## src/rtl/redmule_z_collector_pkg.sv

```systemverilog
// Shared types for the RedMulE Z collector.
//   z_buffer_flgs_t : full/empty tile-boundary pulses to the controller
//   zcol_state_e    : collector phase (FILL captures rows, DRAIN streams them out)
//   zbuf_strb_w()   : byte-strobe width of one output row
package redmule_pkg;

    typedef struct packed {
        logic full;
        logic empty;
    } z_buffer_flgs_t;

    typedef enum logic {
        FILL  = 1'b0,
        DRAIN = 1'b1
    } zcol_state_e;

    function automatic int unsigned zbuf_strb_w(input int unsigned data_w,
                                                input int unsigned elems);
        return elems * data_w / 8;
    endfunction

endpackage

```

## src/rtl/redmule_z_collector_if.sv

```systemverilog
// Row stream from the Z collector to the Z store streamer.
//   data  : one drained row (ROW_ELEMS x DATA_W)
//   strb  : byte strobes for the valid elements of the row
//   valid : row valid, held with stable data until accepted
//   ready : streamer accepts the row
// modport master = collector side, modport slave = streamer side.
interface redmule_z_collector_if #(
    parameter int unsigned DATA_W    = 16,
    parameter int unsigned ROW_ELEMS = 4
) ();
    import redmule_pkg::*;

    localparam int unsigned STRB_W = zbuf_strb_w(DATA_W, ROW_ELEMS);

    logic [ROW_ELEMS*DATA_W-1:0] data;
    logic [STRB_W-1:0]           strb;
    logic                        valid;
    logic                        ready;

    modport master (output data, strb, valid, input ready);
    modport slave  (input data, strb, valid, output ready);

endinterface

```

## src/rtl/redmule_z_row_store.sv

```systemverilog
// DEPTH x row flop array with one write port and one registered read port.
//   clk_i, rst_ni, clear_i : clock, sync active-low reset, sync soft clear
//   we_i, waddr_i, wdata_i : write port
//   re_i, raddr_i          : read enable / address (caller passes next read pointer)
//   rdata_o                : registered read data, zero after reset/clear
// Storage itself is not reset; only the read register is.
module redmule_z_row_store #(
    parameter int unsigned ROW_W = 64,
    parameter int unsigned DEPTH = 8,
    parameter int unsigned AW    = (DEPTH > 1) ? $clog2(DEPTH) : 1
) (
    input  logic             clk_i,
    input  logic             rst_ni,
    input  logic             clear_i,
    input  logic             we_i,
    input  logic [AW-1:0]    waddr_i,
    input  logic [ROW_W-1:0] wdata_i,
    input  logic             re_i,
    input  logic [AW-1:0]    raddr_i,
    output logic [ROW_W-1:0] rdata_o
);

    logic [DEPTH-1:0][ROW_W-1:0] mem_q;
    logic [ROW_W-1:0]            rdata_q;

    always_ff @(posedge clk_i) begin
        if (we_i) mem_q[waddr_i] <= wdata_i;
    end

    // A one-row tile writes slot 0 in the same cycle it starts draining it,
    // so forward the write data into the read register in that case.
    always_ff @(posedge clk_i) begin
        if (!rst_ni || clear_i)
            rdata_q <= '0;
        else if (re_i)
            rdata_q <= (we_i && waddr_i == raddr_i) ? wdata_i : mem_q[raddr_i];
    end

    assign rdata_o = rdata_q;

endmodule

```

## src/rtl/redmule_z_collector.sv

```systemverilog
// Output-side tile buffer between the RedMulE engine and the Z store streamer.
// Captures one row per accepted fill until the programmed row count is
// reached, pulses full, drains the rows over a valid/ready stream, then
// pulses empty and returns to capturing.
//   clk_i, rst_ni, clear_i : clock, sync active-low reset, sync soft clear
//   clk_en_i, fill_i, row_i: capture enable, capture strobe, engine row
//   rows_i, cols_i         : rows per tile / valid elements per row (0 = max)
//   z_o                    : drained row stream (master)
//   flgs_o, ovf_o          : full/empty pulses, sticky dropped-fill flag
//   drop_cnt_o             : saturating dropped-fill count when
//                            REDMULE_ZBUF_DROP_CNT_EN is defined, else 0
module redmule_z_collector
    import redmule_pkg::*;
#(
    parameter  int unsigned DATA_W    = 16,
    parameter  int unsigned ROW_ELEMS = 4,
    parameter  int unsigned DEPTH     = 8,
    localparam int unsigned CNT_W     = $clog2(DEPTH + 1),
    localparam int unsigned COL_W     = $clog2(ROW_ELEMS + 1)
) (
    input  logic                        clk_i,
    input  logic                        rst_ni,
    input  logic                        clear_i,
    input  logic                        clk_en_i,
    input  logic                        fill_i,
    input  logic [ROW_ELEMS*DATA_W-1:0] row_i,
    input  logic [CNT_W-1:0]            rows_i,
    input  logic [COL_W-1:0]            cols_i,
    redmule_z_collector_if.master       z_o,
    output z_buffer_flgs_t              flgs_o,
    output logic                        ovf_o,
    output logic [15:0]                 drop_cnt_o
);

    localparam int unsigned ROW_W  = ROW_ELEMS * DATA_W;
    localparam int unsigned AW     = (DEPTH > 1) ? $clog2(DEPTH) : 1;
    localparam int unsigned BPE    = DATA_W / 8;
    localparam int unsigned STRB_W = zbuf_strb_w(DATA_W, ROW_ELEMS);

    zcol_state_e      state_q, state_d;
    logic [CNT_W-1:0] wr_ptr_q, wr_ptr_d, rd_ptr_q, rd_ptr_d;
    logic [CNT_W-1:0] rows_lat_q, rows_lat_d, rows_eff, rows_cur;
    logic [COL_W-1:0] cols_lat_q, cols_lat_d, cols_eff;
    logic             full_q, full_d, empty_q, empty_d, ovf_q, ovf_d;
    logic             wr_en, last_wr, hs, last_rd, drop, soft_rst;
    logic [ROW_W-1:0] rdata;
    logic [STRB_W-1:0] strb;

    assign soft_rst = !rst_ni || clear_i;

    always_comb begin
        rows_eff = (rows_i == '0 || rows_i > CNT_W'(DEPTH)) ? CNT_W'(DEPTH) : rows_i;
        cols_eff = (cols_i == '0 || cols_i > COL_W'(ROW_ELEMS)) ? COL_W'(ROW_ELEMS) : cols_i;
        // Tile geometry comes from the ports only on the first row of a tile.
        rows_cur = (wr_ptr_q == '0) ? rows_eff : rows_lat_q;
        wr_en    = (state_q == FILL) && fill_i && clk_en_i;
        last_wr  = wr_en && (wr_ptr_q + CNT_W'(1) == rows_cur);
        hs       = (state_q == DRAIN) && z_o.ready;
        last_rd  = hs && (rd_ptr_q == rows_lat_q - CNT_W'(1));
        drop     = (state_q == DRAIN) && fill_i && clk_en_i;
    end

    always_comb begin
        state_d    = state_q;
        wr_ptr_d   = wr_ptr_q;
        rd_ptr_d   = rd_ptr_q;
        rows_lat_d = rows_lat_q;
        cols_lat_d = cols_lat_q;
        full_d     = last_wr;
        empty_d    = last_rd;
        ovf_d      = ovf_q | drop;
        case (state_q)
            FILL: if (wr_en) begin
                if (wr_ptr_q == '0) begin
                    rows_lat_d = rows_eff;
                    cols_lat_d = cols_eff;
                end
                if (last_wr) begin
                    wr_ptr_d = '0;
                    rd_ptr_d = '0;
                    state_d  = DRAIN;
                end else begin
                    wr_ptr_d = wr_ptr_q + CNT_W'(1);
                end
            end
            DRAIN: if (hs) begin
                if (last_rd) begin
                    rd_ptr_d = '0;
                    wr_ptr_d = '0;
                    state_d  = FILL;
                end else begin
                    rd_ptr_d = rd_ptr_q + CNT_W'(1);
                end
            end
            default: state_d = FILL;
        endcase
    end

    always_ff @(posedge clk_i) begin
        if (soft_rst) begin
            state_q    <= FILL;
            wr_ptr_q   <= '0;
            rd_ptr_q   <= '0;
            rows_lat_q <= '0;
            cols_lat_q <= '0;
            full_q     <= 1'b0;
            empty_q    <= 1'b0;
            ovf_q      <= 1'b0;
        end else begin
            state_q    <= state_d;
            wr_ptr_q   <= wr_ptr_d;
            rd_ptr_q   <= rd_ptr_d;
            rows_lat_q <= rows_lat_d;
            cols_lat_q <= cols_lat_d;
            full_q     <= full_d;
            empty_q    <= empty_d;
            ovf_q      <= ovf_d;
        end
    end

    // Reading at the next read pointer keeps the output register one step
    // ahead, so the first row is presented in the cycle DRAIN is entered.
    redmule_z_row_store #(.ROW_W(ROW_W), .DEPTH(DEPTH), .AW(AW)) i_store (
        .clk_i   (clk_i),
        .rst_ni  (rst_ni),
        .clear_i (clear_i),
        .we_i    (wr_en),
        .waddr_i (wr_ptr_q[AW-1:0]),
        .wdata_i (row_i),
        .re_i    (state_d == DRAIN),
        .raddr_i (rd_ptr_d[AW-1:0]),
        .rdata_o (rdata)
    );

    always_comb begin
        strb = '0;
        for (int e = 0; e < ROW_ELEMS; e++)
            if (state_q == DRAIN && COL_W'(e) < cols_lat_q) strb[e*BPE +: BPE] = '1;
    end

    assign z_o.data  = rdata;
    assign z_o.strb  = strb;
    assign z_o.valid = (state_q == DRAIN);
    assign flgs_o    = '{full: full_q, empty: empty_q};
    assign ovf_o     = ovf_q;

`ifdef REDMULE_ZBUF_DROP_CNT_EN
    logic [15:0] drop_cnt_q;
    always_ff @(posedge clk_i) begin
        if (soft_rst)
            drop_cnt_q <= '0;
        else if (drop && drop_cnt_q != 16'hFFFF)
            drop_cnt_q <= drop_cnt_q + 16'd1;
    end
    assign drop_cnt_o = drop_cnt_q;
`else
    assign drop_cnt_o = '0;
`endif

endmodule
```

## src/flat_wrapper.sv

```systemverilog
// flat-port wrapper written by rule: the top's interface ports become plain ports
module redmule_z_collector_flat import redmule_pkg::*;
#(
    parameter  int unsigned DATA_W    = 16,
    parameter  int unsigned ROW_ELEMS = 4,
    parameter  int unsigned DEPTH     = 8,
    localparam int unsigned CNT_W     = $clog2(DEPTH + 1),
    localparam int unsigned COL_W     = $clog2(ROW_ELEMS + 1)
)
  (clk_i, rst_ni, clear_i, clk_en_i, fill_i, row_i, rows_i, cols_i, flgs_o, ovf_o, drop_cnt_o, z_o_data, z_o_strb, z_o_valid, z_o_ready);
  redmule_z_collector_if #(.DATA_W(DATA_W), .ROW_ELEMS(ROW_ELEMS)) z_o_i ();
  input  logic clk_i;
  input  logic rst_ni;
  input  logic clear_i;
  input  logic clk_en_i;
  input  logic fill_i;
  input  logic [ROW_ELEMS*DATA_W-1:0] row_i;
  input  logic [CNT_W-1:0] rows_i;
  input  logic [COL_W-1:0] cols_i;
  output z_buffer_flgs_t flgs_o;
  output logic ovf_o;
  output logic [15:0] drop_cnt_o;
  output wire logic [$bits(z_o_i.data)-1:0] z_o_data;
  output wire logic [$bits(z_o_i.strb)-1:0] z_o_strb;
  output wire logic [$bits(z_o_i.valid)-1:0] z_o_valid;
  input wire logic [$bits(z_o_i.ready)-1:0] z_o_ready;
  assign z_o_data = z_o_i.data;
  assign z_o_strb = z_o_i.strb;
  assign z_o_valid = z_o_i.valid;
  assign z_o_i.ready = z_o_ready;
  redmule_z_collector #(.DATA_W(DATA_W), .ROW_ELEMS(ROW_ELEMS), .DEPTH(DEPTH)) u_core (.clk_i(clk_i), .rst_ni(rst_ni), .clear_i(clear_i), .clk_en_i(clk_en_i), .fill_i(fill_i), .row_i(row_i), .rows_i(rows_i), .cols_i(cols_i), .z_o(z_o_i), .flgs_o(flgs_o), .ovf_o(ovf_o), .drop_cnt_o(drop_cnt_o));
endmodule
```

## config.mk

```make
export PLATFORM = asap7
export DESIGN_NAME = redmule_z_collector_flat
export DESIGN_NICKNAME = d
export VERILOG_FILES = /design/src/rtl/redmule_z_collector_pkg.sv /design/src/rtl/redmule_z_collector_if.sv /design/src/rtl/redmule_z_row_store.sv /design/src/rtl/redmule_z_collector.sv /design/src/flat_wrapper.sv
export SDC_FILE = /design/constraint.sdc
export NUM_CORES = 1
export LEC_CHECK = 0
export BUFFER_PORTS_ARGS = -buffer_cell BUFx2_ASAP7_75t_R
export CAP_MARGIN = 20
export CELL_PAD_IN_SITES_DETAIL_PLACEMENT = 1
export CELL_PAD_IN_SITES_GLOBAL_PLACEMENT = 2
export CORE_MARGIN = 1
export CORE_UTILIZATION = 44
export CORNER = WC
export DETAILED_ROUTE_END_ITERATION = 12
export PLACE_DENSITY_LB_ADDON = 0.1
export SLEW_MARGIN = 0
export SYNTH_ARGS = -nofsm -noshare
export SYNTH_HDL_FRONTEND = slang
export SYNTH_SLANG_ARGS = --single-unit
```

## constraint.sdc

```tcl
# times in ps, capacitances in fF
create_clock -name clk_i -period 2150 [get_ports clk_i]
set_clock_uncertainty 15 [all_clocks]
set_input_delay 645 -clock clk_i [delete_from_list [all_inputs] [get_ports clk_i]]
set_output_delay 645 -clock clk_i [all_outputs]
set_load 5 [all_outputs]
```

### Word-level counts from Yosys, hierarchy flattened

Cells that the tools add are included.

* bits in registers: 595
* input port bits: 77
* output and inout port bits: 92

* add/subtract/negate cells: 3
* order comparisons: 9
* equality and inequality tests: 7
* mux-type cells: 28
* bitwise logic cells: 2
* reductions and logical operators: 24

Operators by type and width (count)
* $bwmux W512: 1
* $bmux W64 S3: 1
* $demux W64 S3: 1
* $mux W64: 3
* $mux W4: 10
* $pmux W4 S2: 2
* $logic_and A1 B1 Y1: 13
* $reduce_and A3 Y1: 3
* $add A4 B1 Y4 const B: 2
* $eq A4 B4 Y1: 2
* $logic_not A4 Y1: 2
* $lt A3 B4 Y1 const B: 2
* $mux W2: 4
* $lt A1 B3 Y1 const A: 2
* $lt A2 B3 Y1 const A: 2
* $ne A2 B2 Y1 const B: 3
* $gt A4 B4 Y1 const B: 1
* $mux W1: 4
* $sub A4 B1 Y4 const B: 1
* $eq A3 B3 Y1: 1
* $ge A3 B1 Y1 const B: 1
* $gt A3 B3 Y1 const B: 1
* $logic_not A3 Y1: 1
* $logic_or A1 B1 Y1: 3
* 7 further kinds: 7

### Longest topological paths before layout

Gate-level depths: netlist of the first run.

* word-level depth: 12
* mapped depth: 15
* mapped depth without buffers: 10

### Cells and area by module

A second synthesis of the first run with hierarchy kept.

* cells, all modules: 3227
* area, all modules: 401.402 um2

Modules (own cells, without submodules)
* redmule_z_row_store: instances 1, cells each 3043, area an instance 379.838 um2, seq. area each 167.962 um2
* redmule_z_collector: instances 1, cells each 184, area an instance 21.564 um2, seq. area each 5.540 um2

### Least setup slack after synthesis of the first run

OpenSTA, ideal clock, no wires.

* kind: input port to flip-flop
* start point: input port rows_i[3]
* end point: register u_core.i_store.rdata_q[10] (netlist: u_core.i_store.rdata_o[10])
* data arrival time: 1179.8 ps
* required time: 2124.8 ps
* slack: 944.9 ps
* cell stages on the path: 13
* path through: INVx1 > AND3x1 > OR3x1 > AND5x1 > AO32x1 > BUFx3 > XNOR2x1 > OR4x1 > OA21x2 > BUFx4f > BUFx4f > OA21x2 > AO221x1

* cells in the longest elaborated chain, start to end: 12
* elaborated cells on any way between the ends: 18
* those cells by class: order compare (1); eq/ne (2); mux (11); reduce/logical (4)

RTL lines
* from (decl): RTL line flat_wrapper.sv:18 `input logic [CNT_W-1:0] rows_i;`
* $gt A4 B4 Y1 / $logic_not A4 Y1 (equally long branches): RTL line redmule_z_collector.sv:52 `rows_eff = (rows_i == '0 || rows_i > CNT_W'(DEPTH)) ? CNT_W'(DEPTH) : rows_i;`
* $logic_or A1 B1 Y1: RTL line redmule_z_collector.sv:52
* $mux W4 *: RTL line redmule_z_collector.sv:52
* $mux W4 *
* $eq A4 B4 Y1 *: RTL line redmule_z_collector.sv:57 `last_wr = wr_en && (wr_ptr_q + CNT_W'(1) == rows_cur);`
* $logic_and A1 B1 Y1 *: RTL line redmule_z_collector.sv:57
* $mux W4: RTL line redmule_z_collector.sv:78 `if (last_wr) begin`
* $mux W4: RTL line redmule_z_collector.sv:73 `FILL: if (wr_en) begin`
* $pmux W4 S2: RTL line redmule_z_collector.sv:72 `case (state_q)`
* $bmux W64 S3 / $eq A3 B3 Y1 (equally long branches): RTL line redmule_z_row_store.sv:36 `rdata_q <= (we_i && waddr_i == raddr_i) ? wdata_i : mem_q[raddr_i];`
* $mux W64 (not written as such) / $logic_and A1 B1 Y1 (equally long branches): RTL line redmule_z_row_store.sv:36
* $mux W64: RTL line redmule_z_row_store.sv:36
* to (signal assigned): RTL line redmule_z_row_store.sv:36
* to (decl): RTL line redmule_z_row_store.sv:24 `logic [ROW_W-1:0] rdata_q;`

Every way passes the cells marked *; elsewhere a longest branch is shown, timed or not. The select of a mux whose other input is x is not followed.
A chain may end at the register's enable or synchronous reset.

### Worst setup path in the final report of the first run

* start point: input port rows_i[3]
* end point: register u_core.i_store.rdata_q[62] (netlist: u_core.i_store.rdata_o[62])

The elaborated chain is that of the path after synthesis.

==> metrics.txt, run 1 <==
# TYPE chip_impl_metric gauge
chip_impl_info{name="result_of_the_run",value="finished, final reports clean"} 1
chip_impl_info{name="cts_tree",value="done"} 1
chip_impl_metric{name="grt_max_degree",unit=""} 84
chip_impl_metric{name="post-route-period-util",unit="%"} 67.0
chip_impl_metric{name="number_of_inserted_filler_cells_in_the_final_layout",unit=""} 5247
chip_impl_metric{name="gpl_wtd_cong",unit=""} 0.549
chip_impl_metric{name="global_route_wire_length_before_repair",unit="mm"} 13.0
chip_impl_metric{name="vias",unit=""} 24820
chip_impl_info{name="hp-class",value="reg -> reg"} 1
chip_impl_metric{name="design.final.nets",unit=""} 2939
chip_impl_metric{name="n_antenna_cell",unit=""} 0
chip_impl_info{name="worst_path_dominant_cell_family",value="buffers and inverters"} 1
chip_impl_metric{name="ctsLongestPathBuffers",unit=""} 3
chip_impl_metric{name="achievable-frequency",unit="MHz"} 694
chip_impl_info{name="r2r_end",value="u_core.i_store.rdata_o[62]"} 1
chip_impl_metric{name="drv.max_cap_violation_count",unit=""} 0
chip_impl_metric{name="crit_required",unit="ps"} 2252
chip_impl_metric{name="final_core_utilization",unit="%"} 46.6
chip_impl_metric{name="relSlewSlack",unit="%"} 14.3
chip_impl_metric{name="wire_per_inst",unit="µm"} 2.71
chip_impl_info{name="top_usage_layer",value="M2"} 1
chip_impl_metric{name="regToRegSetupSlack",unit="ps"} 994
chip_impl_metric{name="drt_pass1_iterations",unit=""} 4
chip_impl_metric{name="syn_to_final_growth",unit="%"} 4.94
chip_impl_metric{name="clock_buffers_created_by_tritoncts",unit=""} 36
chip_impl_metric{name="drt-vias-per-instance",unit=""} 7.87
chip_impl_metric{name="syn_avg_cell_area",unit="µm²"} 0.132
chip_impl_metric{name="area.sequential",unit="µm²"} 174
chip_impl_metric{name="clock_latency_on_the_worst_skew_pair",unit="ps"} 132
chip_impl_metric{name="postSynthCellCount",unit=""} 2868
chip_impl_metric{name="timing.critical_path.fanout_max",unit=""} 66
chip_impl_metric{name="tns",unit="ps"} 0
chip_impl_metric{name="post-synth-top-area-fraction",unit="%"} 45.7
chip_impl_metric{name="route.detailed.drc",unit=""} 0
chip_impl_info{name="critical-path-slowest-cell",value="BUFx5"} 1
chip_impl_metric{name="clock_sink_count",unit=""} 595
chip_impl_metric{name="yosys_warnings",unit=""} 1
chip_impl_metric{name="timing_hold_violations_final",unit=""} 0
chip_impl_metric{name="timing.critical_path.slowest_cell_delay",unit="ps"} 152
chip_impl_metric{name="fp.coreArea",unit="µm²"} 855
chip_impl_metric{name="postLayoutSetupSlackWorst",unit="ps"} 708
chip_impl_metric{name="yosysSeqAreaShare",unit="%"} 45.7
chip_impl_info{name="critical_path.cell_chain",value="BUFx2, INVx1, AND3x1, OR3x1, AND5x1, AO32x2, BUFx6f, BUFx5, NAND2x1, AO33x2, OA21x2, AO221x1"} 1
chip_impl_metric{name="syn_area",unit="µm²"} 380
chip_impl_metric{name="route.final.wire_length",unit="mm"} 8.54
chip_impl_metric{name="count_of_buffer_and_inverter_cells_on_the_critical_path",unit=""} 4
chip_impl_metric{name="timing.critical_path.arrival",unit="ps"} 1544
chip_impl_metric{name="share_of_final_layout_standard_cells_stronger_than_drive_strength_1",unit="%"} 17.1
chip_impl_metric{name="min_period",unit="ps"} 1442
chip_impl_metric{name="detail-route-antenna-nets",unit=""} 0
chip_impl_info{name="endpoint_with_the_worst_hold_slack",value="u_core.ovf_o"} 1
chip_impl_metric{name="worst_vdd_drop",unit="µV"} 524
chip_impl_metric{name="track_usage",unit="%"} 10.2
chip_impl_metric{name="worst_setup_hold_path_clk_slew",unit="ps"} 22
chip_impl_info{name="crit_path_end_kind",value="flop"} 1
chip_impl_metric{name="finalSetupViolations",unit=""} 0
chip_impl_metric{name="worstMarginPinSlew",unit="ps"} 274
chip_impl_metric{name="portBuffers",unit=""} 152
chip_impl_metric{name="synth-seq-cells",unit=""} 595
chip_impl_metric{name="die_x",unit="µm"} 31.4
chip_impl_metric{name="grt_util_m4",unit="%"} 2.11
chip_impl_info{name="main_synth_ff_type",value="DFFHQNx1"} 1
chip_impl_metric{name="multiInputGateArea",unit="µm²"} 184
chip_impl_metric{name="number_of_top_level_pins",unit=""} 169
chip_impl_info{name="min-delay-start",value="u_core.ovf_o"} 1
chip_impl_metric{name="leakagePower",unit="nW"} 4790
chip_impl_info{name="netlist.top_cell.by_area",value="DFFHQNx1"} 1
chip_impl_metric{name="asyncSetResetFlopFracSynth",unit="%"} 0
chip_impl_metric{name="grt_overflow",unit=""} 0
chip_impl_info{name="synth.top_cells.by_count",value="DFFHQNx1, NOR2x1, AO21x1, NAND2x1, BUFx2"} 1
chip_impl_metric{name="whs_path_depth",unit=""} 2
chip_impl_metric{name="preCtsSetupSlack",unit="ps"} 598
chip_impl_metric{name="initial_standard_cell_utilization_of_the_core",unit="%"} 44.4
chip_impl_info{name="post-synth-top-count-cell",value="DFFHQNx1"} 1
chip_impl_metric{name="grtUsagem2",unit="%"} 24.7
chip_impl_metric{name="cellPowerDensity",unit="nW/µm²"} 1370
chip_impl_metric{name="worstRegToRegCells",unit=""} 11
chip_impl_metric{name="place.detailed.hpwl",unit="mm"} 4.88
chip_impl_metric{name="first_global_vias",unit=""} 23849
chip_impl_metric{name="cts-resized-gates",unit=""} 0
chip_impl_metric{name="synth.distinct_cells",unit=""} 32
chip_impl_metric{name="placement_rows",unit=""} 108
chip_impl_metric{name="maxSlewViolCount",unit=""} 0
chip_impl_info{name="cts_root_buffer",value="BUFx8"} 1
chip_impl_metric{name="chipHeight",unit="µm"} 31.4
chip_impl_metric{name="globalRoutem3Util",unit="%"} 20.8
chip_impl_metric{name="cts_htree_levels",unit=""} 2
chip_impl_metric{name="cts_hold_buffers",unit=""} 0
chip_impl_metric{name="number_of_drc_markers_after_the_initial_detailed_route_iteration",unit=""} 847
chip_impl_info{name="rsz0062_at_grt",value="false"} 1
chip_impl_metric{name="design.die.area",unit="µm²"} 985
chip_impl_info{name="setup.worst_path.class",value="in -> reg"} 1
chip_impl_metric{name="post_cts.repair.setup_buffers",unit=""} 0
chip_impl_info{name="crit-reg2reg-launch",value="u_core.wr_ptr_q[0]"} 1
chip_impl_info{name="synthTopCellsByArea",value="DFFHQNx1, NOR2x1, AO21x1"} 1
chip_impl_info{name="setup.worst_path.start_class",value="input pin"} 1
## layout make-up
class	count	share of cell area, %
multi-input cells	1936	46.1
flip-flops and latches	595	43.5
repair buffers	191	3.80
clock buffers	58	3.45
well taps	271	1.98
inverters	86	0.944
tie cells	16	0.176
clock inverters	2	0.0439
## layout by cell type, fill, tap and decap left out, types with 5 or more instances in the layout
cell type / n
BUFx5: 12
AND2x2: 20
AO21x1: 523
TIELOx1: 16
XNOR2x2: 5
BUFx8: 5
BUFx16f: 32
OA21x2: 75
NOR2x1: 530
NAND2x1: 521
BUFx10: 7
BUFx2: 173
AND3x1: 23
BUFx6f: 8
INVx1: 86
AND4x1: 5
DFFHQNx1: 595
OR3x1: 9
AO221x1: 64
OA211x2: 5
BUFx3: 8
AO33x2: 128
## routing by layer
layer / wire [µm] / vias up
M6: 0 / 0
M4: 563 / 169
M3: 4050 / 965
M7: 0 / -
M2: 3730 / 14043
M1: - / 9643
M5: 196 / 0
## worst max-delay path by stage
stage,startpoint,end,slack (ps),cells after the start
3_3_place_gp,rows_i[3],u_core.i_store.rdata_o[63],610,12
3_5_place_dp,rows_i[3],u_core.i_store.rdata_o[63],598,12
4_1_cts,rows_i[3],u_core.i_store.rdata_o[62],731,12
5_1_grt,rows_i[3],u_core.i_store.rdata_o[62],681,12
6_report,rows_i[3],u_core.i_store.rdata_o[62],708,12
2_1_floorplan,rows_i[3],u_core.i_store.rdata_o[10],945,13
## stage by stage
stage	total power, mW	hold slack (ps)	std cells	cell area (µm²)
detailed placement	0.364	87.1	3095	385
global route	0.562	92.4	3155	399
floorplan	0.355	92.6	2883	380
global placement	0.363	86.7	3095	385
finish	0.548	86.6	3155	399
CTS	0.551	88.0	3155	399
## flip-flops by register name, indices dropped and copies added (netlist names)
| name | flops |
|---|---|
| u_core.full_q | 1 |
| u_core.i_store.mem_q | 512 |
| u_core.wr_ptr_q | 4 |
| u_core.empty_q | 1 |
| u_core.ovf_o | 1 |
| u_core.cols_lat_q | 3 |
| u_core.rows_lat_q | 4 |
| u_core.z_o.valid | 1 |
| u_core.rd_ptr_q | 4 |
| u_core.i_store.rdata_o | 64 |
## worst min-delay path: stages (launching register included)
cell and delay [ps]:
DFFHQNx1 72, INVx1 15, OA21x2 35
## cells by family after synthesis
family          after synthesis  synth area share [%]
xor+xnor                      9                 0.384
compound gates              809                  22.1
flops                       595                  45.7
buf+inv                     336                  5.97
other cells                   1                0.0115
simple gates               1118                  25.9
## report_power, final
| group | leakage [nW] | total, mW | switching, mW | internal (mW) |
|---|---|---|---|---|
| Clock | 292 | 0.192 | 0.0883 | 0.103 |
| Sequential | 1890 | 0.303 | 0.0142 | 0.287 |
| Combinational | 2610 | 0.0533 | 0.0210 | 0.0297 |
Note: power is estimated with default switching activity, not from simulation.
==> run 2, diff against run 1 <==
--- a/config.mk
+++ b/config.mk
@@ -10,7 +10,7 @@
 export CELL_PAD_IN_SITES_DETAIL_PLACEMENT = 1
 export CELL_PAD_IN_SITES_GLOBAL_PLACEMENT = 2
 export CORE_MARGIN = 1
-export CORE_UTILIZATION = 44
+export CORE_UTILIZATION = 41
 export CORNER = WC
 export DETAILED_ROUTE_END_ITERATION = 12
 export PLACE_DENSITY_LB_ADDON = 0.1
==> constraint.sdc (replaced) <==
# times in ps, capacitances in fF
create_clock -name clk_i -period 1390 [get_ports clk_i]
set_clock_uncertainty 15 [all_clocks]
set_input_delay 417 -clock clk_i [delete_from_list [all_inputs] [get_ports clk_i]]
set_output_delay 417 -clock clk_i [all_outputs]
set_load 5 [all_outputs]
==> metrics.txt, run 2 (synthesized netlist as in run 1, its figures left out) <==
# TYPE chip_impl_metric gauge
chip_impl_info{name="most-common-layout-cells",value="DFFHQNx1, NOR2x1, AO21x1, NAND2x1, BUFx2"} 1
chip_impl_metric{name="dr_wl_m4",unit="µm"} 511
chip_impl_metric{name="cellPowerDensity",unit="nW/µm²"} 2130
chip_impl_metric{name="post-route-period-util",unit="%"} 75.6
chip_impl_info{name="setup.worst_path.class",value="in -> reg"} 1
chip_impl_metric{name="vias",unit=""} 24975
chip_impl_metric{name="wire_per_inst",unit="µm"} 2.77
chip_impl_metric{name="global_route_wire_length_before_repair",unit="mm"} 13.2
chip_impl_metric{name="timing.critical_path.fanout_max",unit=""} 46
chip_impl_metric{name="worstMarginPinSlew",unit="ps"} 252
chip_impl_metric{name="placement.cell_area",unit="µm²"} 386
chip_impl_metric{name="post_cts.repair.setup_buffers",unit=""} 0
chip_impl_metric{name="clock_sink_count",unit=""} 595
chip_impl_metric{name="regToRegSetupSlack",unit="ps"} 395
chip_impl_metric{name="final_core_utilization",unit="%"} 43.6
chip_impl_metric{name="grt_overflow",unit=""} 0
chip_impl_metric{name="share_comb_of_total_power",unit="%"} 9.5
chip_impl_metric{name="fp.coreArea",unit="µm²"} 919
chip_impl_metric{name="p_clk_share",unit="%"} 35.7
chip_impl_metric{name="number_of_top_level_pins",unit=""} 169
chip_impl_metric{name="swShare",unit="%"} 22.8
chip_impl_metric{name="ctsLongestPathBuffers",unit=""} 3
chip_impl_metric{name="track_usage",unit="%"} 9.85
chip_impl_metric{name="timing.critical_path.arrival",unit="ps"} 1157
chip_impl_metric{name="first_global_vias",unit=""} 23619
chip_impl_metric{name="cts_htree_levels",unit=""} 2
chip_impl_info{name="cts_root_buffer",value="BUFx8"} 1
chip_impl_metric{name="grt_max_degree",unit=""} 80
chip_impl_metric{name="achievable-frequency",unit="MHz"} 951
chip_impl_metric{name="finalSetupViolations",unit=""} 0
chip_impl_metric{name="initial_standard_cell_utilization_of_the_core",unit="%"} 41.3
chip_impl_metric{name="portBuffers",unit=""} 152
chip_impl_metric{name="p_seq_share",unit="%"} 54.8
chip_impl_info{name="mostFrequentLayoutCell",value="DFFHQNx1"} 1
chip_impl_metric{name="clock_latency_on_the_worst_skew_pair",unit="ps"} 134
chip_impl_info{name="setup.worst_path.start_class",value="input pin"} 1
chip_impl_info{name="cts_tree",value="done"} 1
chip_impl_metric{name="worst_vdd_drop",unit="µV"} 1140
chip_impl_metric{name="crit_required",unit="ps"} 1496
chip_impl_metric{name="final_design_area_no_fill",unit="µm²"} 401
chip_impl_metric{name="drv.max_cap_violation_count",unit=""} 0
chip_impl_metric{name="detail_route.wirelength.m2",unit="mm"} 3.95
chip_impl_metric{name="route.final.wire_length",unit="mm"} 8.81
chip_impl_metric{name="maxSlewViolCount",unit=""} 0
chip_impl_metric{name="syn_to_final_growth",unit="%"} 5.49
chip_impl_metric{name="chipHeight",unit="µm"} 32.4
chip_impl_metric{name="min_period",unit="ps"} 1051
chip_impl_metric{name="number_of_drc_markers_after_the_initial_detailed_route_iteration",unit=""} 669
chip_impl_metric{name="place.detailed.hpwl",unit="mm"} 4.96
chip_impl_metric{name="cts-resized-gates",unit=""} 0
chip_impl_metric{name="power_report.internal_total",unit="mW"} 0.653
chip_impl_info{name="result_of_the_run",value="finished, final reports clean"} 1
chip_impl_metric{name="timing_hold_violations_final",unit=""} 0
chip_impl_metric{name="drt_pass1_iterations",unit=""} 4
chip_impl_metric{name="clock_buffers_created_by_tritoncts",unit=""} 37
chip_impl_metric{name="design.die.area",unit="µm²"} 1050
chip_impl_metric{name="switching_power",unit="mW"} 0.195
chip_impl_metric{name="detail-route-antenna-nets",unit=""} 0
chip_impl_metric{name="share_of_final_layout_standard_cells_stronger_than_drive_strength_1",unit="%"} 17.6
chip_impl_metric{name="finalPower",unit="mW"} 0.852
chip_impl_info{name="regMostFlops",value="u_core.i_store.mem_q"} 1
chip_impl_metric{name="design.final.nets",unit=""} 2952
chip_impl_metric{name="tns",unit="ps"} 0
chip_impl_metric{name="worst_setup_hold_path_clk_slew",unit="ps"} 23
chip_impl_metric{name="n_antenna_cell",unit=""} 0
chip_impl_metric{name="wl_m3",unit="mm"} 4.15
chip_impl_metric{name="die_x",unit="µm"} 32.4
chip_impl_metric{name="gpl_wtd_cong",unit=""} 0.526
chip_impl_metric{name="route.detailed.drc",unit=""} 0
chip_impl_info{name="rsz0062_at_grt",value="false"} 1
chip_impl_metric{name="placement_rows",unit=""} 112
chip_impl_info{name="crit_path_end_kind",value="flop"} 1
chip_impl_metric{name="largest_reg_flops",unit=""} 512
chip_impl_metric{name="drt-vias-per-instance",unit=""} 7.85
chip_impl_metric{name="relSlewSlack",unit="%"} 21.1
chip_impl_info{name="hp-class",value="reg -> reg"} 1
chip_impl_metric{name="leakagePower",unit="nW"} 4850
chip_impl_metric{name="cts_hold_buffers",unit=""} 0
==> run 2: power by group through the flow <==
stage | logic [mW] | registers (mW) | clock network [mW]
2_1_floorplan | 0.0689 | 0.478 | 0
3_3_place_gp | 0.0799 | 0.480 | 0
3_5_place_dp | 0.0808 | 0.480 | 0
4_1_cts | 0.0813 | 0.467 | 0.309
5_1_grt | 0.0856 | 0.469 | 0.321
6_report | 0.0810 | 0.467 | 0.304
==> run 2: per-stage QoR <==
stage	std cells	worst slack [ps]	hold slack, ps
finish	3180	339	87.2
CTS	3180	348	89.0
global placement	3117	219	87.2
global route	3180	324	92.1
detailed placement	3117	210	88.4
floorplan	2883	413	92.6
==> run 2: area by class of cell <==
class | count | area (µm²)
Sequential cell | 595 | 174
Inverter | 86 | 3.76
Clock inverter | 6 | 0.627
Clock buffer | 57 | 13.9
Tie cell | 16 | 0.700
Tap cell | 281 | 8.19
Timing Repair Buffer | 203 | 16.3
Multi-Input combinational cell | 1936 | 184
Fill cell | 5512 | 519
==> run 2: final timing paths <==
kind / from / end / cells after the start
max: rows_i[3] / u_core.i_store.rdata_o[25] / 12
max reg2reg: u_core.wr_ptr_q[0] / u_core.i_store.rdata_o[25] / 11
min reg2reg: u_core.ovf_o / u_core.ovf_o / 2
min: u_core.ovf_o / u_core.ovf_o / 2
==> run 2: critical path: stages <==
cell and delay [ps]:
BUFx2 24, INVx1 42, AND3x1 57, OR3x1 28, AND5x1 77, AO32x2 55, BUFx5 98, BUFx3 147
NAND2x1 31, AO33x2 70, OA21x2 39, AO221x1 46
==> run 2: per-layer routing <==
metal  share of wire (%)  global-route usage (%)
M7                     0                       0
M6                     0                       0
M5                   2.2                    1.51
M4                   5.8                    1.91
M3                    47                    20.1
M2                    45                    24.4
==> run 3, diff against run 2 <==
==> constraint.sdc (replaced) <==
# times in ps, capacitances in fF
create_clock -name clk_i -period 980 [get_ports clk_i]
set_clock_uncertainty 15 [all_clocks]
set_input_delay 294 -clock clk_i [delete_from_list [all_inputs] [get_ports clk_i]]
set_output_delay 294 -clock clk_i [all_outputs]
set_load 5 [all_outputs]
==> metrics.txt, run 3 (synthesized netlist as in run 1, its figures left out) <==
# TYPE chip_impl_metric gauge
chip_impl_info{name="result_of_the_run",value="finished, final reports clean"} 1
chip_impl_metric{name="worstRegToRegCells",unit=""} 12
chip_impl_metric{name="global_route_wire_length_before_repair",unit="mm"} 13.4
chip_impl_metric{name="portBuffers",unit=""} 152
chip_impl_info{name="crit_top_cell",value="BUFx6f"} 1
chip_impl_info{name="critical_path.cell_chain",value="AND4x1, AND3x1, OR3x1, AND5x1, AO32x2, BUFx6f, BUFx6f, BUFx6f, NAND2x1, AO33x2, OA21x2, AO221x1"} 1
chip_impl_metric{name="regToRegSetupSlack",unit="ps"} 142
chip_impl_metric{name="maxSlewViolCount",unit=""} 0
chip_impl_metric{name="cts_htree_levels",unit=""} 2
chip_impl_metric{name="design.final.nets",unit=""} 2986
chip_impl_metric{name="whs_path_depth",unit=""} 2
chip_impl_metric{name="cp.depth",unit=""} 12
chip_impl_metric{name="grt_overflow",unit=""} 0
chip_impl_metric{name="place.detailed.hpwl",unit="mm"} 5.25
chip_impl_metric{name="timing.critical_path.slowest_cell_delay",unit="ps"} 125
chip_impl_metric{name="crit_required",unit="ps"} 1082
chip_impl_metric{name="grt_max_degree",unit=""} 75
chip_impl_info{name="regMostFlops",value="u_core.i_store.mem_q"} 1
chip_impl_metric{name="wire_per_inst",unit="µm"} 2.76
chip_impl_metric{name="die_x",unit="µm"} 32.4
chip_impl_info{name="setup.worst_path.class",value="reg -> reg"} 1
chip_impl_metric{name="route.final.wire_length",unit="mm"} 8.85
chip_impl_metric{name="vias",unit=""} 25086
chip_impl_metric{name="syn_to_final_growth",unit="%"} 6.66
chip_impl_metric{name="detail-route-antenna-nets",unit=""} 0
chip_impl_info{name="cts_tree",value="done"} 1
chip_impl_metric{name="clock_latency_on_the_worst_skew_pair",unit="ps"} 133
chip_impl_metric{name="drt_pass1_iterations",unit=""} 4
chip_impl_info{name="critical-path-slowest-cell",value="DFFHQNx1"} 1
chip_impl_metric{name="track_usage",unit="%"} 10.0
chip_impl_metric{name="finalNonFillerCells",unit=""} 3209
chip_impl_metric{name="number_of_drc_markers_after_the_initial_detailed_route_iteration",unit=""} 690
chip_impl_metric{name="design.die.area",unit="µm²"} 1050
chip_impl_metric{name="dp.cells",unit=""} 3152
chip_impl_metric{name="count_of_buffer_and_inverter_cells_on_the_critical_path",unit=""} 3
chip_impl_metric{name="cts_hold_buffers",unit=""} 0
chip_impl_metric{name="worstMarginPinSlew",unit="ps"} 254
chip_impl_metric{name="fp.coreArea",unit="µm²"} 919
chip_impl_metric{name="worst_setup_hold_path_clk_slew",unit="ps"} 22
chip_impl_metric{name="finalSetupViolations",unit=""} 0
chip_impl_metric{name="drv.max_cap_violation_count",unit=""} 0
chip_impl_info{name="rsz0062_at_grt",value="false"} 1
chip_impl_metric{name="tns",unit="ps"} 0
chip_impl_metric{name="relSlewSlack",unit="%"} 20.5
chip_impl_metric{name="share_of_final_layout_standard_cells_stronger_than_drive_strength_1",unit="%"} 18.4
chip_impl_metric{name="post-route-period-util",unit="%"} 85.6
chip_impl_info{name="crit_path_end_kind",value="flop"} 1
chip_impl_metric{name="timing.critical_path.fanout_max",unit=""} 19
chip_impl_metric{name="achievable-frequency",unit="MHz"} 1190
chip_impl_metric{name="first_global_vias",unit=""} 23821
chip_impl_info{name="cts_root_buffer",value="BUFx8"} 1
chip_impl_metric{name="clock_buffers_created_by_tritoncts",unit=""} 36
chip_impl_metric{name="timing.critical_path.arrival",unit="ps"} 940
chip_impl_metric{name="post_cts.repair.setup_buffers",unit=""} 0
chip_impl_metric{name="chipHeight",unit="µm"} 32.4
chip_impl_metric{name="number_of_top_level_pins",unit=""} 169
chip_impl_metric{name="timing_hold_violations_final",unit=""} 0
chip_impl_info{name="worst_path_dominant_cell_family",value="simple AND/OR/NAND/NOR gates"} 1
chip_impl_metric{name="finalPower",unit="mW"} 1.21
chip_impl_info{name="most-common-layout-cells",value="DFFHQNx1, NOR2x1, AO21x1, NAND2x1, BUFx2"} 1
chip_impl_metric{name="ctsLongestPathBuffers",unit=""} 3
chip_impl_metric{name="leakagePower",unit="nW"} 5020
chip_impl_metric{name="worst_vdd_drop",unit="µV"} 1190
chip_impl_metric{name="clock_sink_count",unit=""} 595
chip_impl_metric{name="n_antenna_cell",unit=""} 0
chip_impl_metric{name="cellPowerDensity",unit="nW/µm²"} 2990
chip_impl_metric{name="largest_reg_flops",unit=""} 512
chip_impl_metric{name="cts-resized-gates",unit=""} 0
chip_impl_info{name="mostFrequentLayoutCell",value="DFFHQNx1"} 1
chip_impl_metric{name="drt-vias-per-instance",unit=""} 7.82
chip_impl_metric{name="route.detailed.drc",unit=""} 0
chip_impl_metric{name="min_period",unit="ps"} 838
chip_impl_metric{name="gpl_wtd_cong",unit=""} 0.548
chip_impl_metric{name="number_of_inserted_filler_cells_in_the_final_layout",unit=""} 5451
chip_impl_info{name="setup.worst_path.start_class",value="flop"} 1
chip_impl_info{name="hp-class",value="reg -> reg"} 1
chip_impl_metric{name="placement_rows",unit=""} 112
chip_impl_metric{name="initial_standard_cell_utilization_of_the_core",unit="%"} 41.3
-- run 3: cell count changes in the layout (fill, tap and decap cells not counted), sizes merged --
cell | before | now
INV | 92 | 88
BUF | 260 | 293
-- run 3: power by group --
group          switching [mW]  total (mW)  internal [mW]
Clock                   0.197       0.436          0.239
Combinational          0.0465       0.115         0.0656
Sequential             0.0310       0.662          0.629
-- run 3: worst paths after layout --
| check | from | endpoint |
|---|---|---|
| setup reg to reg | u_core.wr_ptr_q[1] | u_core.i_store.rdata_o[45] |
| hold / removal | u_core.ovf_o | u_core.ovf_o |
| hold reg to reg | u_core.ovf_o | u_core.ovf_o |
| setup / recovery | u_core.wr_ptr_q[1] | u_core.i_store.rdata_o[45] |
-- run 3: layout make-up --
type                    count  area (µm²)  share of cell area (%)
clock buffers              55        14.3                    3.54
clock inverters             2       0.190                  0.0468
inverters                  86        3.76                   0.929
multi-input cells        1936         184                    45.3
flip-flops and latches    595         174                    42.8
well taps                 281        8.19                    2.02
tie cells                  16       0.700                   0.173
repair buffers            238        20.8                    5.14
-- run 3: worst register-to-register path: stages (launching register included) --
cell      delay [ps]
DFFHQNx1         125
AND4x1           123
AND3x1            65
OR3x1             28
AND5x1            80
AO32x2            60
BUFx6f            37
BUFx6f            49
BUFx6f            71
NAND2x1           24
AO33x2            64
OA21x2            38
AO221x1           46
-- run 3: through the flow --
| stage | instance area [µm²] | setup slack [ps] | hold WS [ps] | util (%) |
|---|---|---|---|---|
| 5_1_grt | 405 | 115 | 91.1 | 44.1 |
| 3_3_place_gp | 391 | 44.3 | 87.4 | 42.5 |
| 4_1_cts | 405 | 143 | 87.5 | 44.1 |
| 3_5_place_dp | 391 | 43.8 | 87.0 | 42.5 |
| 2_1_floorplan | 380 | 126 | 92.6 | - |
| 6_report | 405 | 142 | 86.7 | 44.1 |
-- run 3: metal layers --
| metal | routed length (µm) | share of wire [%] | up-vias | global-route usage (%) |
|---|---|---|---|---|
| M7 | 0 | 0 | - | 0 |
| M6 | 2 | 0.023 | 0 | 0 |
| M5 | 200 | 2.3 | 2 | 1.61 |
| M4 | 548 | 6.2 | 147 | 2.01 |
| M3 | 4080 | 46 | 950 | 19.8 |
| M2 | 4020 | 45 | 14253 | 25.4 |
| M1 | - | - | 9734 | - |
